File: config.mk
export PLATFORM = ihp-sg13g2
export DESIGN_NAME = uart_cmd_master
export DESIGN_NICKNAME = d
export VERILOG_FILES = /design/src/rtl/uart_cmd_pkg.sv /design/src/rtl/uart_cmd_frame_sel.sv /design/src/rtl/uart_cmd_master.sv
export SDC_FILE = /design/constraint.sdc
export NUM_CORES = 1
export LEC_CHECK = 0
export ABC_AREA = 1
export CAP_MARGIN = 0
export CORE_UTILIZATION = 30
export CTS_CLUSTER_SIZE = 4
export DETAILED_ROUTE_END_ITERATION = 12
export DONT_BUFFER_PORTS = 1
export HOLD_SLACK_MARGIN = 0.02
export PLACE_DENSITY_LB_ADDON = 0.08
export SLEW_MARGIN = 20
export SYNTH_ARGS = -nofsm -noshare
export SYNTH_HDL_FRONTEND = slang
export SYNTH_HIERARCHICAL = 1
export SYNTH_SLANG_ARGS = --single-unit
export TNS_END_PERCENT = 5
File: constraint.sdc
create_clock -name i_clk -period 2.6 [get_ports i_clk]
set_input_delay 0.39 -clock i_clk [delete_from_list [all_inputs] [get_ports i_clk]]
set_output_delay 0.39 -clock i_clk [all_outputs]
set_load 0.02 [all_outputs]
File: src/rtl/uart_cmd_pkg.sv
// Shared definitions for the UART command protocol.
// Holds the opcode constants (also used by the system controller), the
// request command and FSM state enums, and the frame/response lengths.
package uart_cmd_pkg;

    localparam logic [7:0] OPC_WR     = 8'hAA;
    localparam logic [7:0] OPC_RD     = 8'hBB;
    localparam logic [7:0] OPC_ALU    = 8'hCC;
    localparam logic [7:0] OPC_ALU_NO = 8'hDD;

    typedef enum logic [1:0] {
        CMD_WR     = 2'd0,
        CMD_RD     = 2'd1,
        CMD_ALU    = 2'd2,
        CMD_ALU_NO = 2'd3
    } cmd_e;

    typedef enum logic [1:0] {
        ST_IDLE,
        ST_SEND,
        ST_WAIT_RSP,
        ST_DONE
    } state_e;

    localparam logic [2:0] FRAME_LEN_WR     = 3'd3;
    localparam logic [2:0] FRAME_LEN_RD     = 3'd2;
    localparam logic [2:0] FRAME_LEN_ALU    = 3'd4;
    localparam logic [2:0] FRAME_LEN_ALU_NO = 3'd2;

    localparam logic [1:0] RSP_LEN_WR     = 2'd0;
    localparam logic [1:0] RSP_LEN_RD     = 2'd1;
    localparam logic [1:0] RSP_LEN_ALU    = 2'd2;
    localparam logic [1:0] RSP_LEN_ALU_NO = 2'd2;

    function automatic logic [2:0] frame_len(input cmd_e c);
        case (c)
            CMD_WR:  return FRAME_LEN_WR;
            CMD_RD:  return FRAME_LEN_RD;
            CMD_ALU: return FRAME_LEN_ALU;
            default: return FRAME_LEN_ALU_NO;
        endcase
    endfunction

    function automatic logic [1:0] rsp_len(input cmd_e c);
        case (c)
            CMD_WR:  return RSP_LEN_WR;
            CMD_RD:  return RSP_LEN_RD;
            CMD_ALU: return RSP_LEN_ALU;
            default: return RSP_LEN_ALU_NO;
        endcase
    endfunction

endpackage

File: src/rtl/uart_cmd_frame_sel.sv
// Combinational frame byte selector: given the request fields and a byte
// index, returns that byte of the frame, whether it is the last byte, and
// how many response bytes the command expects.
module uart_cmd_frame_sel
    import uart_cmd_pkg::*;
#(
    parameter int unsigned DATA_WIDTH = 8,
    parameter int unsigned ADDR_WIDTH = 4
) (
    input  cmd_e                  i_cmd,
    input  logic [ADDR_WIDTH-1:0] i_addr,
    input  logic [DATA_WIDTH-1:0] i_data,
    input  logic [DATA_WIDTH-1:0] i_op_b,
    input  logic [3:0]            i_fun,
    input  logic [1:0]            i_idx,
    output logic [DATA_WIDTH-1:0] o_byte,
    output logic                  o_last,
    output logic [1:0]            o_rsp_len
);

    logic [DATA_WIDTH-1:0] w_addr_ext;
    logic [DATA_WIDTH-1:0] w_fun_ext;

    assign w_addr_ext = DATA_WIDTH'(i_addr);
    assign w_fun_ext  = DATA_WIDTH'(i_fun);

    // Byte mux per command and index
    always_comb begin
        o_byte = '0;
        case (i_cmd)
            CMD_WR: begin
                case (i_idx)
                    2'd0:    o_byte = DATA_WIDTH'(OPC_WR);
                    2'd1:    o_byte = w_addr_ext;
                    default: o_byte = i_data;
                endcase
            end
            CMD_RD: begin
                o_byte = (i_idx == 2'd0) ? DATA_WIDTH'(OPC_RD) : w_addr_ext;
            end
            CMD_ALU: begin
                case (i_idx)
                    2'd0:    o_byte = DATA_WIDTH'(OPC_ALU);
                    2'd1:    o_byte = i_data;
                    2'd2:    o_byte = i_op_b;
                    default: o_byte = w_fun_ext;
                endcase
            end
            default: begin
                o_byte = (i_idx == 2'd0) ? DATA_WIDTH'(OPC_ALU_NO) : w_fun_ext;
            end
        endcase
    end

    assign o_last    = ({1'b0, i_idx} == (frame_len(i_cmd) - 3'd1));
    assign o_rsp_len = rsp_len(i_cmd);

endmodule

File: src/rtl/uart_cmd_master.sv
// UART command master: serializes one request into an AA/BB/CC/DD frame
// toward UART TX and assembles up to two response bytes from UART RX into
// a 16-bit result.
// Optional feature: define UART_CMD_MASTER_TIMEOUT_EN to bound WAIT_RSP by
// RSP_TIMEOUT cycles (completion with o_rsp_err=1); otherwise it waits forever.
module uart_cmd_master
    import uart_cmd_pkg::*;
#(
    parameter int unsigned DATA_WIDTH  = 8,
    parameter int unsigned ADDR_WIDTH  = 4,
    parameter int unsigned RSP_TIMEOUT = 4096
) (
    input  logic                  i_clk,
    input  logic                  i_rst,
    input  logic                  i_req_valid,
    output logic                  o_req_ready,
    input  logic [1:0]            i_req_cmd,
    input  logic [ADDR_WIDTH-1:0] i_req_addr,
    input  logic [DATA_WIDTH-1:0] i_req_data,
    input  logic [DATA_WIDTH-1:0] i_req_op_b,
    input  logic [3:0]            i_req_fun,
    output logic [DATA_WIDTH-1:0] o_tx_data,
    output logic                  o_tx_valid,
    input  logic                  i_tx_ready,
    input  logic [DATA_WIDTH-1:0] i_rx_data,
    input  logic                  i_rx_valid,
    output logic [15:0]           o_rsp_data,
    output logic                  o_rsp_valid,
    output logic                  o_rsp_err,
    output logic                  o_busy
);

    state_e                r_state;
    cmd_e                  r_cmd;
    logic [ADDR_WIDTH-1:0] r_addr;
    logic [DATA_WIDTH-1:0] r_data;
    logic [DATA_WIDTH-1:0] r_op_b;
    logic [3:0]            r_fun;
    logic [1:0]            r_idx;
    logic                  r_last;
    logic [1:0]            r_rsp_len;
    logic [1:0]            r_rx_cnt;
    logic [DATA_WIDTH-1:0] r_tx_data;
    logic                  r_tx_valid;
    logic [15:0]           r_rsp_data;
    logic                  r_rsp_valid;

    cmd_e                  w_sel_cmd;
    logic [ADDR_WIDTH-1:0] w_sel_addr;
    logic [DATA_WIDTH-1:0] w_sel_data;
    logic [DATA_WIDTH-1:0] w_sel_op_b;
    logic [3:0]            w_sel_fun;
    logic [1:0]            w_sel_idx;
    logic [DATA_WIDTH-1:0] w_byte;
    logic                  w_last;
    logic [1:0]            w_rsp_len;

`ifdef UART_CMD_MASTER_TIMEOUT_EN
    localparam int unsigned TMO_W = $clog2(RSP_TIMEOUT + 1);
    logic [TMO_W-1:0]      r_tmo_cnt;
    logic                  r_rsp_err;
    assign o_rsp_err = r_rsp_err;
`else
    logic w_unused_tmo;
    assign w_unused_tmo = ^RSP_TIMEOUT;
    assign o_rsp_err    = 1'b0;
`endif

    // The selector looks one byte ahead so TX_DATA can be registered: in IDLE
    // it sees the live request (byte 0), in SEND the byte after the current one.
    assign w_sel_cmd  = (r_state == ST_IDLE) ? cmd_e'(i_req_cmd) : r_cmd;
    assign w_sel_addr = (r_state == ST_IDLE) ? i_req_addr : r_addr;
    assign w_sel_data = (r_state == ST_IDLE) ? i_req_data : r_data;
    assign w_sel_op_b = (r_state == ST_IDLE) ? i_req_op_b : r_op_b;
    assign w_sel_fun  = (r_state == ST_IDLE) ? i_req_fun  : r_fun;
    assign w_sel_idx  = (r_state == ST_IDLE) ? 2'd0 : (r_idx + 2'd1);

    uart_cmd_frame_sel #(
        .DATA_WIDTH (DATA_WIDTH),
        .ADDR_WIDTH (ADDR_WIDTH)
    ) u_frame_sel (
        .i_cmd     (w_sel_cmd),
        .i_addr    (w_sel_addr),
        .i_data    (w_sel_data),
        .i_op_b    (w_sel_op_b),
        .i_fun     (w_sel_fun),
        .i_idx     (w_sel_idx),
        .o_byte    (w_byte),
        .o_last    (w_last),
        .o_rsp_len (w_rsp_len)
    );

    // Request/frame/response FSM with registered outputs
    always_ff @(posedge i_clk or posedge i_rst) begin
        if (i_rst) begin
            r_state     <= ST_IDLE;
            r_cmd       <= CMD_WR;
            r_addr      <= '0;
            r_data      <= '0;
            r_op_b      <= '0;
            r_fun       <= '0;
            r_idx       <= '0;
            r_last      <= 1'b0;
            r_rsp_len   <= '0;
            r_rx_cnt    <= '0;
            r_tx_data   <= '0;
            r_tx_valid  <= 1'b0;
            r_rsp_data  <= '0;
            r_rsp_valid <= 1'b0;
`ifdef UART_CMD_MASTER_TIMEOUT_EN
            r_tmo_cnt   <= '0;
            r_rsp_err   <= 1'b0;
`endif
        end else begin
            r_rsp_valid <= 1'b0;
            case (r_state)
                ST_IDLE: begin
                    if (i_req_valid) begin
                        r_cmd      <= cmd_e'(i_req_cmd);
                        r_addr     <= i_req_addr;
                        r_data     <= i_req_data;
                        r_op_b     <= i_req_op_b;
                        r_fun      <= i_req_fun;
                        r_idx      <= '0;
                        r_tx_data  <= w_byte;
                        r_last     <= w_last;
                        r_rsp_len  <= w_rsp_len;
                        r_tx_valid <= 1'b1;
                        r_rsp_data <= '0;
`ifdef UART_CMD_MASTER_TIMEOUT_EN
                        r_rsp_err  <= 1'b0;
`endif
                        r_state    <= ST_SEND;
                    end
                end
                ST_SEND: begin
                    if (r_tx_valid && i_tx_ready) begin
                        if (r_last) begin
                            r_tx_valid <= 1'b0;
                            r_rx_cnt   <= '0;
`ifdef UART_CMD_MASTER_TIMEOUT_EN
                            r_tmo_cnt  <= '0;
`endif
                            if (r_rsp_len == 2'd0) begin
                                r_rsp_valid <= 1'b1;
                                r_state     <= ST_DONE;
                            end else begin
                                r_state <= ST_WAIT_RSP;
                            end
                        end else begin
                            r_idx     <= r_idx + 2'd1;
                            r_tx_data <= w_byte;
                            r_last    <= w_last;
                        end
                    end
                end
                ST_WAIT_RSP: begin
                    if (i_rx_valid) begin
                        if (r_rx_cnt == 2'd0) begin
                            r_rsp_data[7:0] <= 8'(i_rx_data);
                        end else begin
                            r_rsp_data[15:8] <= 8'(i_rx_data);
                        end
                        r_rx_cnt <= r_rx_cnt + 2'd1;
`ifdef UART_CMD_MASTER_TIMEOUT_EN
                        r_tmo_cnt <= '0;
`endif
                        if ((r_rx_cnt + 2'd1) == r_rsp_len) begin
                            r_rsp_valid <= 1'b1;
                            r_state     <= ST_DONE;
                        end
                    end
`ifdef UART_CMD_MASTER_TIMEOUT_EN
                    else if (r_tmo_cnt == TMO_W'(RSP_TIMEOUT - 1)) begin
                        r_rsp_err   <= 1'b1;
                        r_rsp_data  <= '0;
                        r_rsp_valid <= 1'b1;
                        r_state     <= ST_DONE;
                    end else begin
                        r_tmo_cnt <= r_tmo_cnt + 1'b1;
                    end
`endif
                end
                ST_DONE: begin
                    r_state <= ST_IDLE;
                end
                default: begin
                    r_state <= ST_IDLE;
                end
            endcase
        end
    end

    assign o_req_ready = (r_state == ST_IDLE);
    assign o_busy      = (r_state != ST_IDLE);
    assign o_tx_data   = r_tx_data;
    assign o_tx_valid  = r_tx_valid;
    assign o_rsp_data  = r_rsp_data;
    assign o_rsp_valid = r_rsp_valid;

endmodule

Word-level counts from Yosys, hierarchy flattened:

Index checks and enable logic that the tools add are counted.

* add/sub/neg operators: 3
* multipliers: 0
* divide/modulo/power cells: 0
* magnitude comparators: 0
* equality and inequality tests: 17
* shifts and indexed selects: 0
* mux-type cells: 51
* bitwise gates (word level): 0
* reductions and logical operators: 18

Operator list (number)
* 8-bit 2-to-1 mux: 9
* 8-bit case mux with 3 select lines: 2
* 16-bit 2-to-1 mux: 2
* 16-bit case mux with 2 select lines: 1
* 8-bit case mux with 2 select lines: 2
* 2-bit 2-to-1 mux: 13
* 4-bit AND reduction: 5
* 2-bit != test (second input constant): 8
* 1-bit 2-to-1 mux: 12
* 2-bit case mux with 2 select lines: 3
* 2-bit zero test: 5
* 2-bit == test (second input constant): 4
* 4-bit 2-to-1 mux: 2
* 2-bit case mux with 4 select lines: 1
* 2-bit nonzero test: 4
* 2-bit by 1-bit == test with 1-bit output (second input constant): 3
* 1-bit case mux with 2 select lines: 3
* 3-bit case mux with 2 select lines: 1
* 5-bit AND reduction: 1
* 2-bit by 1-bit adder with 2-bit output (second input constant): 2
* 2-bit by 3-bit == test with 1-bit output: 1
* 3-bit AND reduction: 1
* 3-bit by 1-bit subtractor with 3-bit output (second input constant): 1
* 2-bit == test: 1
* 2 further kinds: 2

* register bits: 61
* latch bits: 0
* bits in writable memories: 0
* memory bits (read-only): 0
* input bits: 39
* output and inout port bits: 29
* memories kept: 0

Longest topological paths before layout:

Gate-level depths: netlist of the first run.

* word-level depth: 9
* depth in mapped cells: 13

By module:

The synthesis of the first run kept the hierarchy.

Modules (own cells, without submodules)
* uart_cmd_master: instances 1, cells an instance 308, area each 5169.2 um^2, seq. area each 2988.3 um^2
* uart_cmd_frame_sel: instances 1, cells an instance 101, area each 896.3 um^2, seq. area each 0.0 um^2

Worst setup path before layout of the first run:

No wires, ideal clock.

* path type: reg2reg
* start point: register r_state[0]
* end point: register r_tx_data[1], in the netlist o_tx_data[1]
* setup time: 0.122 ns
* arrival time: 1.374 ns
* data required time: 2.478 ns
* path slack: 1.103 ns
* cell stages (with the launch flop): 13
* path through: dfrbpq_1 -> nor2_1 -> buf_1 -> buf_1 -> nor2_1 -> a21oi_1 -> buf_8 -> nor2_1 -> nor2_1 -> nand2b_1 -> nand3_1 -> nand2_1 -> mux2_1

* elaborated cells on any way between the ends: 28
* classes of those cells: eq/ne: 8; mux: 15; reduce/logical: 5

RTL lines
* from (decl): RTL line uart_cmd_master.sv:33 `state_e r_state;`
* from (signal assigned): RTL line uart_cmd_master.sv:96 `r_state <= ST_IDLE;`
* from (signal assigned): RTL line uart_cmd_master.sv:133 `r_state <= ST_SEND;`
* from (signal assigned): RTL line uart_cmd_master.sv:146 `r_state <= ST_DONE;`
* 2-bit zero test (*): RTL line uart_cmd_master.sv:71 `assign w_sel_cmd = (r_state == ST_IDLE) ? cmd_e'(i_req_cmd) : r_cmd;`
* 2-bit 2-to-1 mux (*): RTL line uart_cmd_master.sv:71
* named net w_sel_cmd[0]: RTL line uart_cmd_master.sv:48 `cmd_e w_sel_cmd;`
* 2-bit == test (tied with other cells): RTL line uart_cmd_frame_sel.sv:30 `case (i_cmd)`
* 8-bit case mux with 3 select lines (*): RTL line uart_cmd_frame_sel.sv:30
* named net w_byte[1]: RTL line uart_cmd_master.sv:54 `logic [DATA_WIDTH-1:0] w_byte;`
* 8-bit 2-to-1 mux: RTL line uart_cmd_master.sv:138 `if (r_last) begin`
* 8-bit 2-to-1 mux: RTL line uart_cmd_master.sv:137 `if (r_tx_valid && i_tx_ready) begin`
* 8-bit case mux with 2 select lines (*): RTL line uart_cmd_master.sv:116 `case (r_state)`
* to (signal assigned): RTL line uart_cmd_master.sv:125 `r_tx_data <= w_byte;`
* to (signal assigned): RTL line uart_cmd_master.sv:152 `r_tx_data <= w_byte;`
* to (decl): RTL line uart_cmd_master.sv:43 `logic [DATA_WIDTH-1:0] r_tx_data;`

The timed path passes the listed nets; every way through them passes the cells marked *. The select of a mux whose other input is x is not followed.
A chain may end at the register's enable or synchronous reset.

Final worst setup path of the first run:

* start point: register r_state[0]
* end point: register r_tx_data[5], in the netlist o_tx_data[5]

The elaborated chain is that of the path after synthesis.

==> results of run 1 <==
## sequential cells by signal, indices dropped and copies added (netlist names)
| register | flops |
|---|---|
| o_rsp_data | 16 |
| o_rsp_valid | 1 |
| o_tx_data | 8 |
| o_tx_valid | 1 |
| r_addr | 4 |
| r_cmd | 2 |
| r_data | 8 |
| r_fun | 4 |
| r_idx | 2 |
| r_last | 1 |
| r_op_b | 8 |
| r_rsp_len | 2 |
| r_rx_cnt | 2 |
| r_state | 2 |
## cells by family (layout without fill, tap and decap cells)
logic type	count (synthesis)	in the layout
AND/OR/NAND/NOR	170	170
flip-flops	61	61
other	1	1
XOR/XNOR	3	3
multiplexers	24	24
buffers and inverters	74	108
AO/OA/AOI/OAI	76	76
## path summary, 6_finish.rpt
| kind | end | cells past startpoint | from |
|---|---|---|---|
| setup / recovery | o_tx_data[5] | 11 | r_state[0] |
| setup reg to reg | o_tx_data[5] | 11 | r_state[0] |
| hold / removal | r_op_b[3] | 2 | i_req_op_b[3] |
| min in group asynchronous | o_rsp_data[12] | 1 | i_rst |
| max in group asynchronous | r_data[7] | 4 | i_rst |
| hold reg to reg | r_op_b[3] | 2 | r_op_b[3] |
## area by class of cell
type	count	area share [%]
inverter	54	4.53
timing repair buffer	34	3.60
clock inverter	3	0.239
clock buffer	17	10.9
multi-input combinational	273	36.9
tie	1	0.106
sequential	61	43.7
## power by group through the flow
stage,logic [mW],registers (mW),clock network (mW)
after floorplan,1.31,2.07,0
after global placement,1.55,2.14,0
after detailed placement,1.55,2.14,0
after CTS,1.56,2.13,1.30
after global routing,1.76,2.16,1.35
final,1.53,2.12,1.28
## stage by stage
| step | hold slack [ns] | instances |
|---|---|---|
| floorplan | 0.269 | 409 |
| finish | 0.218 | 443 |
| detailed placement | 0.282 | 423 |
| CTS | 0.208 | 443 |
| global route | 0.187 | 443 |
| global placement | 0.280 | 423 |
## critical path, cell delays in order (launching register included)
cell and delay [ns]:
dfrbpq_1 0.22, nor2_1 0.12, buf_1 0.16, buf_1 0.14
a21oi_1 0.26, inv_1 0.22, nor2_2 0.14, nand2_1 0.08
o21ai_1 0.11, nand2_1 0.09, nand2_1 0.06, mux2_1 0.09
## cells in the final DEF, fill, tap and decap left out
cell type  count
nand2_1       70
dfrbpq_1      61
inv_1         54
nor2_1        46
a21oi_1       38
o21ai_1       37
buf_1         34
mux2_1        24
buf_16        16
nor2b_1       14
nand3_1       13
nand2b_1       9
nor2_2         8
nand2_2        4
nor3_1         4
inv_2          2
xor2_1         2
a22oi_1        1
and2_1         1
tielo          1
buf_8          1
inv_8          1
nor2b_2        1
xnor2_1        1
## layer usage
layer	wire length, µm	share of wire, %	global-route usage, %
Metal5	0	0	0
Metal3	5920	49	9.36
Metal2	6160	51	13.0
Metal4	81	0.67	0
==> qor.csv, run 1 <==
stage,metric,value,unit
outcome,run status,"finished, violations left",
outcome,violated checks,fanout limit,
floorplan,die area,0.0314,mm²
cts,Hold Buf Count CTS,0,
cts,Clock Root Buffer,buf_8,
setup_path,"Req. time, crit path",2.77,ns
sta,Max Clock Skew,0.0182,ns
placement,post-DP HPWL,9.80,mm
setup_path,CP arrival,1.99,ns
global_route,overall global routing resource usage,5.50,%
synthesis,Syn Nets,448,
cts,CTS buffer count,17,
layout,layout cell share with drive strength beyond 1,7.45,%
global_route,initial antenna violation count,0,
floorplan,Initial Util,30.6,%
placement,dpl cell area,0.00608,mm²
synthesis,#FFs+latches synth,61,
synthesis,most common cell in the netlist,nand2_1,
cts,H-Tree Depth,4,
pwr,leakage,841,nW
sta,"Hold Violations, Final",0,
layout,post-route cell area,0.00685,mm²
sta,post-layout min period,1.82,ns
cts,post-CTS setup buffers,0,
pwr,Total Power,4.93,mW
pwr,switching part of the total,31.1,%
cts,clock-pin slew on the worst setup and hold paths,0.03,ns
global_route,vias in the first global route,2777,
synthesis,synthesized area,0.00607,mm²
pwr,NetSw,1.53,mW
floorplan,die outline width,177,µm
layout,Sequential Area,0.00299,mm²
layout,area occupied by multi-input gates,0.00253,mm²
sta,Worst-Margin Slew,0.508,ns
sta,Worst slew margin,79.7,%
sta,"Slew Viols, Final",0,
synthesis,largest area contributor in the netlist,dfrbpq_1,
pwr,Max VDD drop,4.13,mV
routing,DR vias,2601,
routing,drt via density,5.87,
sta,RSZ-0062 raised after global routing,false,
sta,Final TNS setup,0,ns
pwr,Sequential Power Share,43.0,%
routing,1st-pass router iterations,4,
cts,cts repair resizes,0,
sta,Final setup viols,0,
setup_path,Setup crit end kind,flop,
global_route,first-pass GRT wire length,18.8,mm
synthesis,syn avg cell area,14.8,µm²
routing,DRC errors left,0,
synthesis,unique cell type count in the Yosys netlist,26,
min_path,HP Class,in -> reg,
floorplan,tap cells,0,
setup_path,R2R setup slack,0.78,ns
layout,Layout area overhead,12.9,%
pwr,combinational share of power,31.1,%
floorplan,num rows,37,
layout,ant diodes,0,
synthesis,xor/xnor share of the synthesized area,0.718,%
floorplan,core area,0.0198,mm²
sta,crit share post-route,69.9,%
floorplan,# IOs,68,
floorplan,die height,177,µm
global_route,"Remaining Overflow, GRT",0,
placement,GP Congestion,0.470,
synthesis,share of the synthesized area in the top cell type,49.3,%
setup_path,crit-path max FO,7,
global_route,largest net degree at the start of global routing,17,
synthesis,Synth area leaders,"dfrbpq_1, nand2_1, mux2_1",
pwr,P_int,3.40,mW
synthesis,Simple-Gate Fraction of Synth Area,22.4,%
setup_path,CP Class,reg -> reg,
pwr,clock share of power,25.9,%
cts,worst skew pair latency,0.30,ns
synthesis,Synthesis Warnings,4,
sta,final worst setup slack,0.781,ns
placement,I/O Buffers,0,
routing,drt total wl,12.2,mm
pwr,power density over the cells,720,mW/mm²
synthesis,Compound-Gate Fraction of Synth Area,11.4,%
cts,Max clock buf depth,2,
placement,DP Worst Slack,0.769,ns
routing,First DRT Iteration DRCs,70,
cts,CTS tree,built,
routing,DRT antenna net count,0,
synthesis,largest family of logic cells by synthesized area,simple AND/OR/NAND/NOR gates,
synthesis,Cells after Synth,409,
run,Max-cap violations,0,
layout,final core utilization,34.6,%
layout,Layout fillers,1314,
setup_path,Startpoint Class,flop,
sta,f_max,550,MHz
cts,CTS Sinks,61,
synthesis,Commonest cells post-synth,"nand2_1, dfrbpq_1, inv_1, nor2_1, a21oi_1",
sta,max-fanout violation count,1,
synthesis,mux cell area share after synthesis,7.18,%
synthesis,Main synth FF type,dfrbpq_1,
synthesis,"Seq/Total Area, Yosys",49.3,%
routing,routed wire length per instance,27.4,µm
layout,nets@finish,481,
Note: power is estimated with default switching activity, not from simulation.
==> run 2: changes to the inputs <==
--- a/config.mk
+++ b/config.mk
@@ -5,7 +5,7 @@
 export SDC_FILE = /design/constraint.sdc
 export NUM_CORES = 1
 export LEC_CHECK = 0
-export ABC_AREA = 1
+export ABC_AREA = 0
 export CAP_MARGIN = 0
 export CORE_UTILIZATION = 30
 export CTS_CLUSTER_SIZE = 4
==> constraint.sdc (replaced) <==
create_clock -name i_clk -period 1.7 [get_ports i_clk]
set_input_delay 0.255 -clock i_clk [delete_from_list [all_inputs] [get_ports i_clk]]
set_output_delay 0.255 -clock i_clk [all_outputs]
set_load 0.02 [all_outputs]
==> run 2 against run 1 <==
- the flow still finishes with violations (fanout limit)
- clock skew fell by 0.015 ns
- sequential power grew 48%
- synthesized cell count shrank 29%
- total power grew 52%
- die area fell by 1.6%
- combinational power increased by 59%
- wire length down 1.8%
- clock power increased by 52%
- fmax increased by 19%
- first-iteration DRC count rose by 33%
- critical endpoint is now r_last
==> qor.csv, run 2 <==
stage,metric,value,unit,change
placement,dpl cell area,0.00597,mm²,was 0.00608 mm²
global_route,vias in the first global route,2514,,was 2777
layout,nets@finish,367,,was 481
cts,post-CTS setup buffers,0,,unchanged
layout,ant diodes,0,,unchanged
routing,First DRT Iteration DRCs,93,,was 70
routing,DRC errors left,0,,unchanged
sta,"Slew Viols, Final",0,,unchanged
synthesis,xor/xnor share of the synthesized area,0.733,%,was 0.718%
outcome,violated checks,fanout limit,,unchanged
cts,worst skew pair latency,0.29,ns,was 0.30 ns
setup_path,slowest stage cell on the critical path,nor2b_1,,was a21oi_1
synthesis,Synthesis Warnings,4,,unchanged
synthesis,Compound-Gate Fraction of Synth Area,7.41,%,was 11.4%
sta,"Hold Violations, Final",0,,unchanged
synthesis,#FFs+latches synth,61,,unchanged
synthesis,syn avg cell area,20.4,µm²,was 14.8 µm²
placement,post-DP HPWL,9.42,mm,was 9.80 mm
layout,most frequent cells in the layout,"mux2_1, dfrbpq_1, buf_1",,"was nand2_1, dfrbpq_1, inv_1"
cts,CTS Sinks,61,,unchanged
setup_path,Setup crit end kind,flop,,unchanged
cts,CTS tree,built,,unchanged
pwr,leakage,819,nW,was 841 nW
synthesis,most common cell in the netlist,mux2_1,,was nand2_1
synthesis,mux cell area share after synthesis,24.7,%,was 7.18%
sta,Worst slew margin,86.0,%,was 79.7%
pwr,Max VDD drop,9.07,mV,was 4.13 mV
routing,drt total wl,11.9,mm,was 12.2 mm
synthesis,Commonest cells post-synth,"mux2_1, dfrbpq_1, o21ai_1, inv_1",,"was nand2_1, dfrbpq_1, inv_1, nor2_1, a21oi_1"
routing,routed wire length per instance,36.3,µm,was 27.4 µm
sta,f_max,652,MHz,was 550 MHz
layout,"commonest non-fill, non-tap cell in the layout",mux2_1,,was nand2_1
cts,Hold Buf Count CTS,0,,unchanged
routing,drt via density,6.69,,was 5.87
sta,Final setup viols,0,,unchanged
floorplan,tap cells,0,,unchanged
pwr,power density over the cells,1120,mW/mm²,was 720 mW/mm²
synthesis,Syn Nets,331,,was 448
setup_path,"Req. time, crit path",1.87,ns,was 2.77 ns
sta,Final TNS setup,0,ns,unchanged
layout,post-route cell area,0.00674,mm²,was 0.00685 mm²
global_route,initial antenna violation count,0,,unchanged
sta,crit share post-route,90.2,%,was 69.9%
min_path,HP Class,in -> reg,,unchanged
synthesis,largest area contributor in the netlist,dfrbpq_1,,unchanged
layout,layout cell share with drive strength beyond 1,10.0,%,was 7.45%
floorplan,Initial Util,31.2,%,was 30.6%
placement,GP Congestion,0.468,,was 0.470
setup_path,Startpoint Class,flop,,unchanged
global_route,largest net degree at the start of global routing,17,,unchanged
routing,DR vias,2201,,was 2601
setup_path,CP cell instances,"nor2_2, buf_1, nor2_1, buf_1, nor2b_1, o21ai_1, o21ai_1, and4_1, o21ai_1, nand2_1",,"was nor2_1, buf_1, buf_1, a21oi_1, inv_1, nor2_2, nand2_1, o21ai_1, nand2_1, nand2_1, mux2_1"
sta,Max Clock Skew,0.00356,ns,was 0.0182 ns
floorplan,num rows,36,,was 37
cts,H-Tree Depth,4,,unchanged
synthesis,share of the synthesized area in the top cell type,50.3,%,was 49.3%
sta,max-fanout violation count,1,,unchanged
outcome,run status,"finished, violations left",,unchanged
setup_path,CP dominant cell by count,o21ai_1,,was nand2_1
floorplan,core area,0.0191,mm²,was 0.0198 mm²
synthesis,Main synth FF type,dfrbpq_1,,unchanged
floorplan,die height,176,µm,was 177 µm
floorplan,die area,0.0309,mm²,was 0.0314 mm²
setup_path,CP Class,reg -> reg,,unchanged
layout,Layout area overhead,13.3,%,was 12.9%
synthesis,Synth area leaders,"dfrbpq_1, mux2_1, o21ai_1",,"was dfrbpq_1, nand2_1, mux2_1"
synthesis,"Seq/Total Area, Yosys",50.3,%,was 49.3%
routing,DRT antenna net count,0,,unchanged
cts,clock-pin slew on the worst setup and hold paths,0.03,ns,about the same
sta,RSZ-0062 raised after global routing,false,,unchanged
cts,cts repair resizes,0,,unchanged
setup_path,CP arrival,1.70,ns,was 1.99 ns
setup_path,CP peak stage delay,0.22,ns,was 0.26 ns
synthesis,synthesized area,0.00594,mm²,was 0.00607 mm²
cts,CTS buffer count,17,,unchanged
global_route,first-pass GRT wire length,18.3,mm,was 18.8 mm
synthesis,largest family of logic cells by synthesized area,multiplexers,,was simple AND/OR/NAND/NOR gates
cts,Clock Root Buffer,buf_8,,unchanged
setup_path,CP Buf/Inv Count,2,,was 3
setup_path,crit-path max FO,8,,was 7
pwr,Total Power,7.51,mW,was 4.93 mW
setup_path,"CP delay by family, top",simple AND/OR/NAND/NOR gates,,was buffers and inverters
floorplan,# IOs,68,,unchanged
run,Max-cap violations,0,,unchanged
sta,Worst-Margin Slew,0.350,ns,was 0.508 ns
synthesis,Cells after Synth,292,,was 409
sta,post-layout min period,1.53,ns,was 1.82 ns
synthesis,unique cell type count in the Yosys netlist,35,,was 26
synthesis,Simple-Gate Fraction of Synth Area,11.6,%,was 22.4%
floorplan,die outline width,176,µm,was 177 µm
layout,max FFs per register,16,,unchanged
routing,1st-pass router iterations,4,,unchanged
global_route,overall global routing resource usage,5.54,%,was 5.50%
placement,I/O Buffers,0,,unchanged
cts,Max clock buf depth,2,,unchanged
global_route,"Remaining Overflow, GRT",0,,unchanged
## run 2: final timing paths
kind | start | to | slack (ns) | cells past startpoint
min in group asynchronous | i_rst | o_rsp_data[6] | 0.25 | 1
max in group asynchronous | i_rst | o_tx_data[1] | 0.93 | 3
min | i_req_addr[1] | r_addr[1] | 0.09 | 1
min reg2reg | r_addr[1] | r_addr[1] | 0.31 | 1
max | r_state[0] | r_last | 0.17 | 10
max reg2reg | r_state[0] | r_last | 0.17 | 10
## run 2: final cells by class
class,count,area (µm²)
multi-input combinational,201,2650
inverter,13,72.6
timing repair buffer,33,256
clock inverter,3,16.3
fill,1187,12300
sequential,61,2990
clock buffer,17,749
tie,1,7.26
## run 2: kinds of logic (layout without fill, tap and decap cells)
group           Yosys count  in the layout
simple gates             75             75
compound gates           42             42
mux                      81             81
buf+inv                  29             66
flops                    61             61
xor+xnor                  3              3
other cells               1              1
## run 2: power by group
part	switching (mW)	internal, mW
combinational	1.14	1.28
clock	0.534	1.41
sequential	0.357	2.78
## run 2: worst register-to-register path, stage delays in order, from the launching register on
cell and delay (ns):
dfrbpq_1 0.18, nor2_2 0.11, buf_1 0.19, nor2_1 0.09
buf_1 0.15, nor2b_1 0.22, o21ai_1 0.11, o21ai_1 0.08
and4_1 0.19, o21ai_1 0.06, nand2_1 0.04
## run 2: through the flow
stage	util (%)	hold WS, ns	cells	setup WS (ns)
final	35.3	0.0947	329	0.166
after global routing	35.3	0.0674	329	0.0619
after CTS	35.3	0.0772	329	0.173
after detailed placement	31.3	0.309	309	0.187
after global placement	31.3	0.309	309	0.192
after floorplan	-	0.299	292	0.167
## run 2: metal layers
metal	vias up	track usage [%]	wire (µm)
Metal1	1145	-	-
Metal2	1046	12.9	6140
Metal3	10	9.60	5750
Metal4	0	0	49
Metal5	-	0	0
==> run 3: changes to the inputs <==
--- a/config.mk
+++ b/config.mk
@@ -11,7 +11,7 @@
 export CTS_CLUSTER_SIZE = 4
 export DETAILED_ROUTE_END_ITERATION = 12
 export DONT_BUFFER_PORTS = 1
-export HOLD_SLACK_MARGIN = 0.02
+export HOLD_SLACK_MARGIN = 0.1
 export PLACE_DENSITY_LB_ADDON = 0.08
 export SLEW_MARGIN = 20
 export SYNTH_ARGS = -nofsm -noshare
==> run 3 against run 2 <==
- the run still ends with fanout limit unresolved
- hold slack better by 0.067 ns
- critical endpoint unchanged
- cell area is 6.5% higher
- critical path type unchanged
- combinational power is 2% higher
- count of clock-buffer cells in the layout stayed put
- die area stayed put
- via count is 2.7% higher
==> qor.csv, run 3 (synthesis gave the netlist of run 2 again) <==
stage,metric,value,unit,change
cts,Max clock buf depth,2,,unchanged
cts,H-Tree Depth,4,,unchanged
outcome,run status,"finished, violations left",,unchanged
layout,Final Non-Filler Cells,356,,was 329
routing,WL Metal4,23,µm,was 49 µm
routing,WL Metal3,5.85,mm,was 5.75 mm
sta,"Hold Violations, Final",0,,unchanged
pwr,Max VDD drop,9.06,mV,was 9.07 mV
global_route,"Remaining Overflow, GRT",0,,unchanged
setup_path,CP Buf/Inv Count,2,,unchanged
setup_path,CP Class,reg -> reg,,unchanged
placement,GP Congestion,0.468,,unchanged
sta,Max Clock Skew,0.00392,ns,was 0.00356 ns
sta,final worst setup slack,0.181,ns,was 0.166 ns
routing,DRT antenna net count,0,,unchanged
layout,max FFs per register,16,,unchanged
setup_path,CP arrival,1.69,ns,was 1.70 ns
setup_path,crit-path max FO,8,,unchanged
floorplan,die height,176,µm,unchanged
floorplan,tap cells,0,,unchanged
global_route,first-pass GRT wire length,18.9,mm,was 18.3 mm
floorplan,Initial Util,31.2,%,unchanged
setup_path,slowest stage cell on the critical path,nor2b_1,,unchanged
run,Max-cap violations,0,,unchanged
layout,"commonest non-fill, non-tap cell in the layout",mux2_1,,unchanged
placement,post-DP HPWL,9.42,mm,unchanged
global_route,overall global routing resource usage,5.68,%,was 5.54%
cts,worst skew pair latency,0.29,ns,about the same
routing,DRC errors left,0,,unchanged
global_route,initial antenna violation count,0,,unchanged
cts,CTS buffer count,17,,unchanged
global_route,vias in the first global route,2599,,was 2514
cts,CTS Sinks,61,,unchanged
sta,max-fanout violation count,1,,unchanged
routing,Metal2 wire length,6.41,mm,was 6.14 mm
placement,Placed Instances,309,,unchanged
setup_path,"CP delay by family, top",simple AND/OR/NAND/NOR gates,,unchanged
sta,RSZ-0062 raised after global routing,false,,unchanged
placement,DP Worst Slack,0.187,ns,unchanged
sta,Final setup viols,0,,unchanged
cts,post-CTS setup buffers,0,,unchanged
routing,1st-pass router iterations,4,,unchanged
routing,routed wire length per instance,34.5,µm,was 36.3 µm
setup_path,Startpoint Class,flop,,unchanged
cts,cts repair resizes,0,,unchanged
setup_path,"Req. time, crit path",1.87,ns,about the same
layout,layout cell share with drive strength beyond 1,9.27,%,was 10.0%
routing,First DRT Iteration DRCs,99,,was 93
cts,clock-pin slew on the worst setup and hold paths,0.03,ns,about the same
pwr,leakage,800,nW,was 819 nW
floorplan,die area,0.0309,mm²,unchanged
sta,Worst-Margin Slew,0.349,ns,was 0.350 ns
layout,most frequent cells in the layout,"mux2_1, dfrbpq_1, dlygate4sd3_1, buf_1, o21ai_1",,"was mux2_1, dfrbpq_1, buf_1"
layout,ant diodes,0,,unchanged
layout,Layout area overhead,20.7,%,was 13.3%
pwr,Total Power,7.56,mW,was 7.51 mW
setup_path,CP dominant cell by count,o21ai_1,,unchanged
setup_path,CP peak stage delay,0.21,ns,was 0.22 ns
placement,I/O Buffers,0,,unchanged
layout,nets@finish,394,,was 367
routing,drt total wl,12.3,mm,was 11.9 mm
setup_path,R2R setup slack,0.18,ns,was 0.17 ns
sta,Final TNS setup,0,ns,unchanged
min_path,HP Class,in -> reg,,unchanged
sta,crit share post-route,89.4,%,was 90.2%
setup_path,Setup crit end kind,flop,,unchanged
pwr,power density over the cells,1050,mW/mm²,was 1120 mW/mm²
cts,CTS tree,built,,unchanged
sta,post-layout min period,1.52,ns,was 1.53 ns
floorplan,die outline width,176,µm,unchanged
routing,drt via density,6.35,,was 6.69
setup_path,CP cell instances,"nor2_2, buf_1, nor2_1, buf_1, nor2b_1, o21ai_1, o21ai_1, and4_1, o21ai_1, nand2_1",,unchanged
routing,DR vias,2261,,was 2201
floorplan,core area,0.0191,mm²,unchanged
global_route,largest net degree at the start of global routing,17,,unchanged
cts,Clock Root Buffer,buf_8,,unchanged
outcome,violated checks,fanout limit,,unchanged
sta,"Slew Viols, Final",0,,unchanged
sta,f_max,658,MHz,was 652 MHz
floorplan,num rows,36,,unchanged
floorplan,# IOs,68,,unchanged
sta,WHS,0.162,ns,was 0.0947 ns
sta,Worst slew margin,86.1,%,was 86.0%
-- run 3: what timing repair did --
| action | 4_1_cts | 5_1_grt |
|---|---|---|
| setup endpoints to repair | 0 | 0 |
| endpoints found under the hold margin | 26 | 1 |
| hold buffers | 26 | 1 |
-- run 3: worst paths after layout --
check	startpoint	end	depth (start not counted)
max	r_state[0]	r_last	10
min	i_tx_ready	r_idx[0]	3
max reg2reg	r_state[0]	r_last	10
min reg2reg	r_fun[2]	r_fun[2]	1
max in group asynchronous	i_rst	o_tx_data[1]	3
min in group asynchronous	i_rst	o_rsp_data[6]	1
-- run 3: final cells by class --
class                   instances  area (µm²)
tie cells                       1        7.26
clock buffers                  17         749
fillers                      1163       11900
flip-flops and latches         61        2990
multi-input cells             201        2650
clock inverters                 3        16.3
inverters                      13        72.6
repair buffers                 60         697
-- run 3: tightest hold or removal path: cells and delay by family --
kind | cells | cell delay [ns]
AO/OA/AOI/OAI | 1 | 0.04
AND/OR/NAND/NOR | 2 | 0.12
-- run 3: through the flow --
stage / area (µm²) / utilization, %
6_report: 7180 / 37.6
5_1_grt: 7180 / 37.6
4_1_cts: 7160 / 37.5
3_5_place_dp: 5970 / 31.3
3_3_place_gp: 5970 / 31.3
2_1_floorplan: 5940 / -
-- run 3: layer usage --
metal | global-route usage [%] | share of wire (%) | up-vias
Metal5 | 0 | 0 | -
Metal3 | 9.79 | 48 | 8
Metal4 | 0 | 0.19 | 0
Metal2 | 13.3 | 52 | 1051
Metal1 | - | - | 1202
-- run 3: power by group --
group,switching [mW],internal (mW)
logic,1.15,1.32
clock network,0.538,1.41
registers,0.356,2.78
total,2.04,5.51
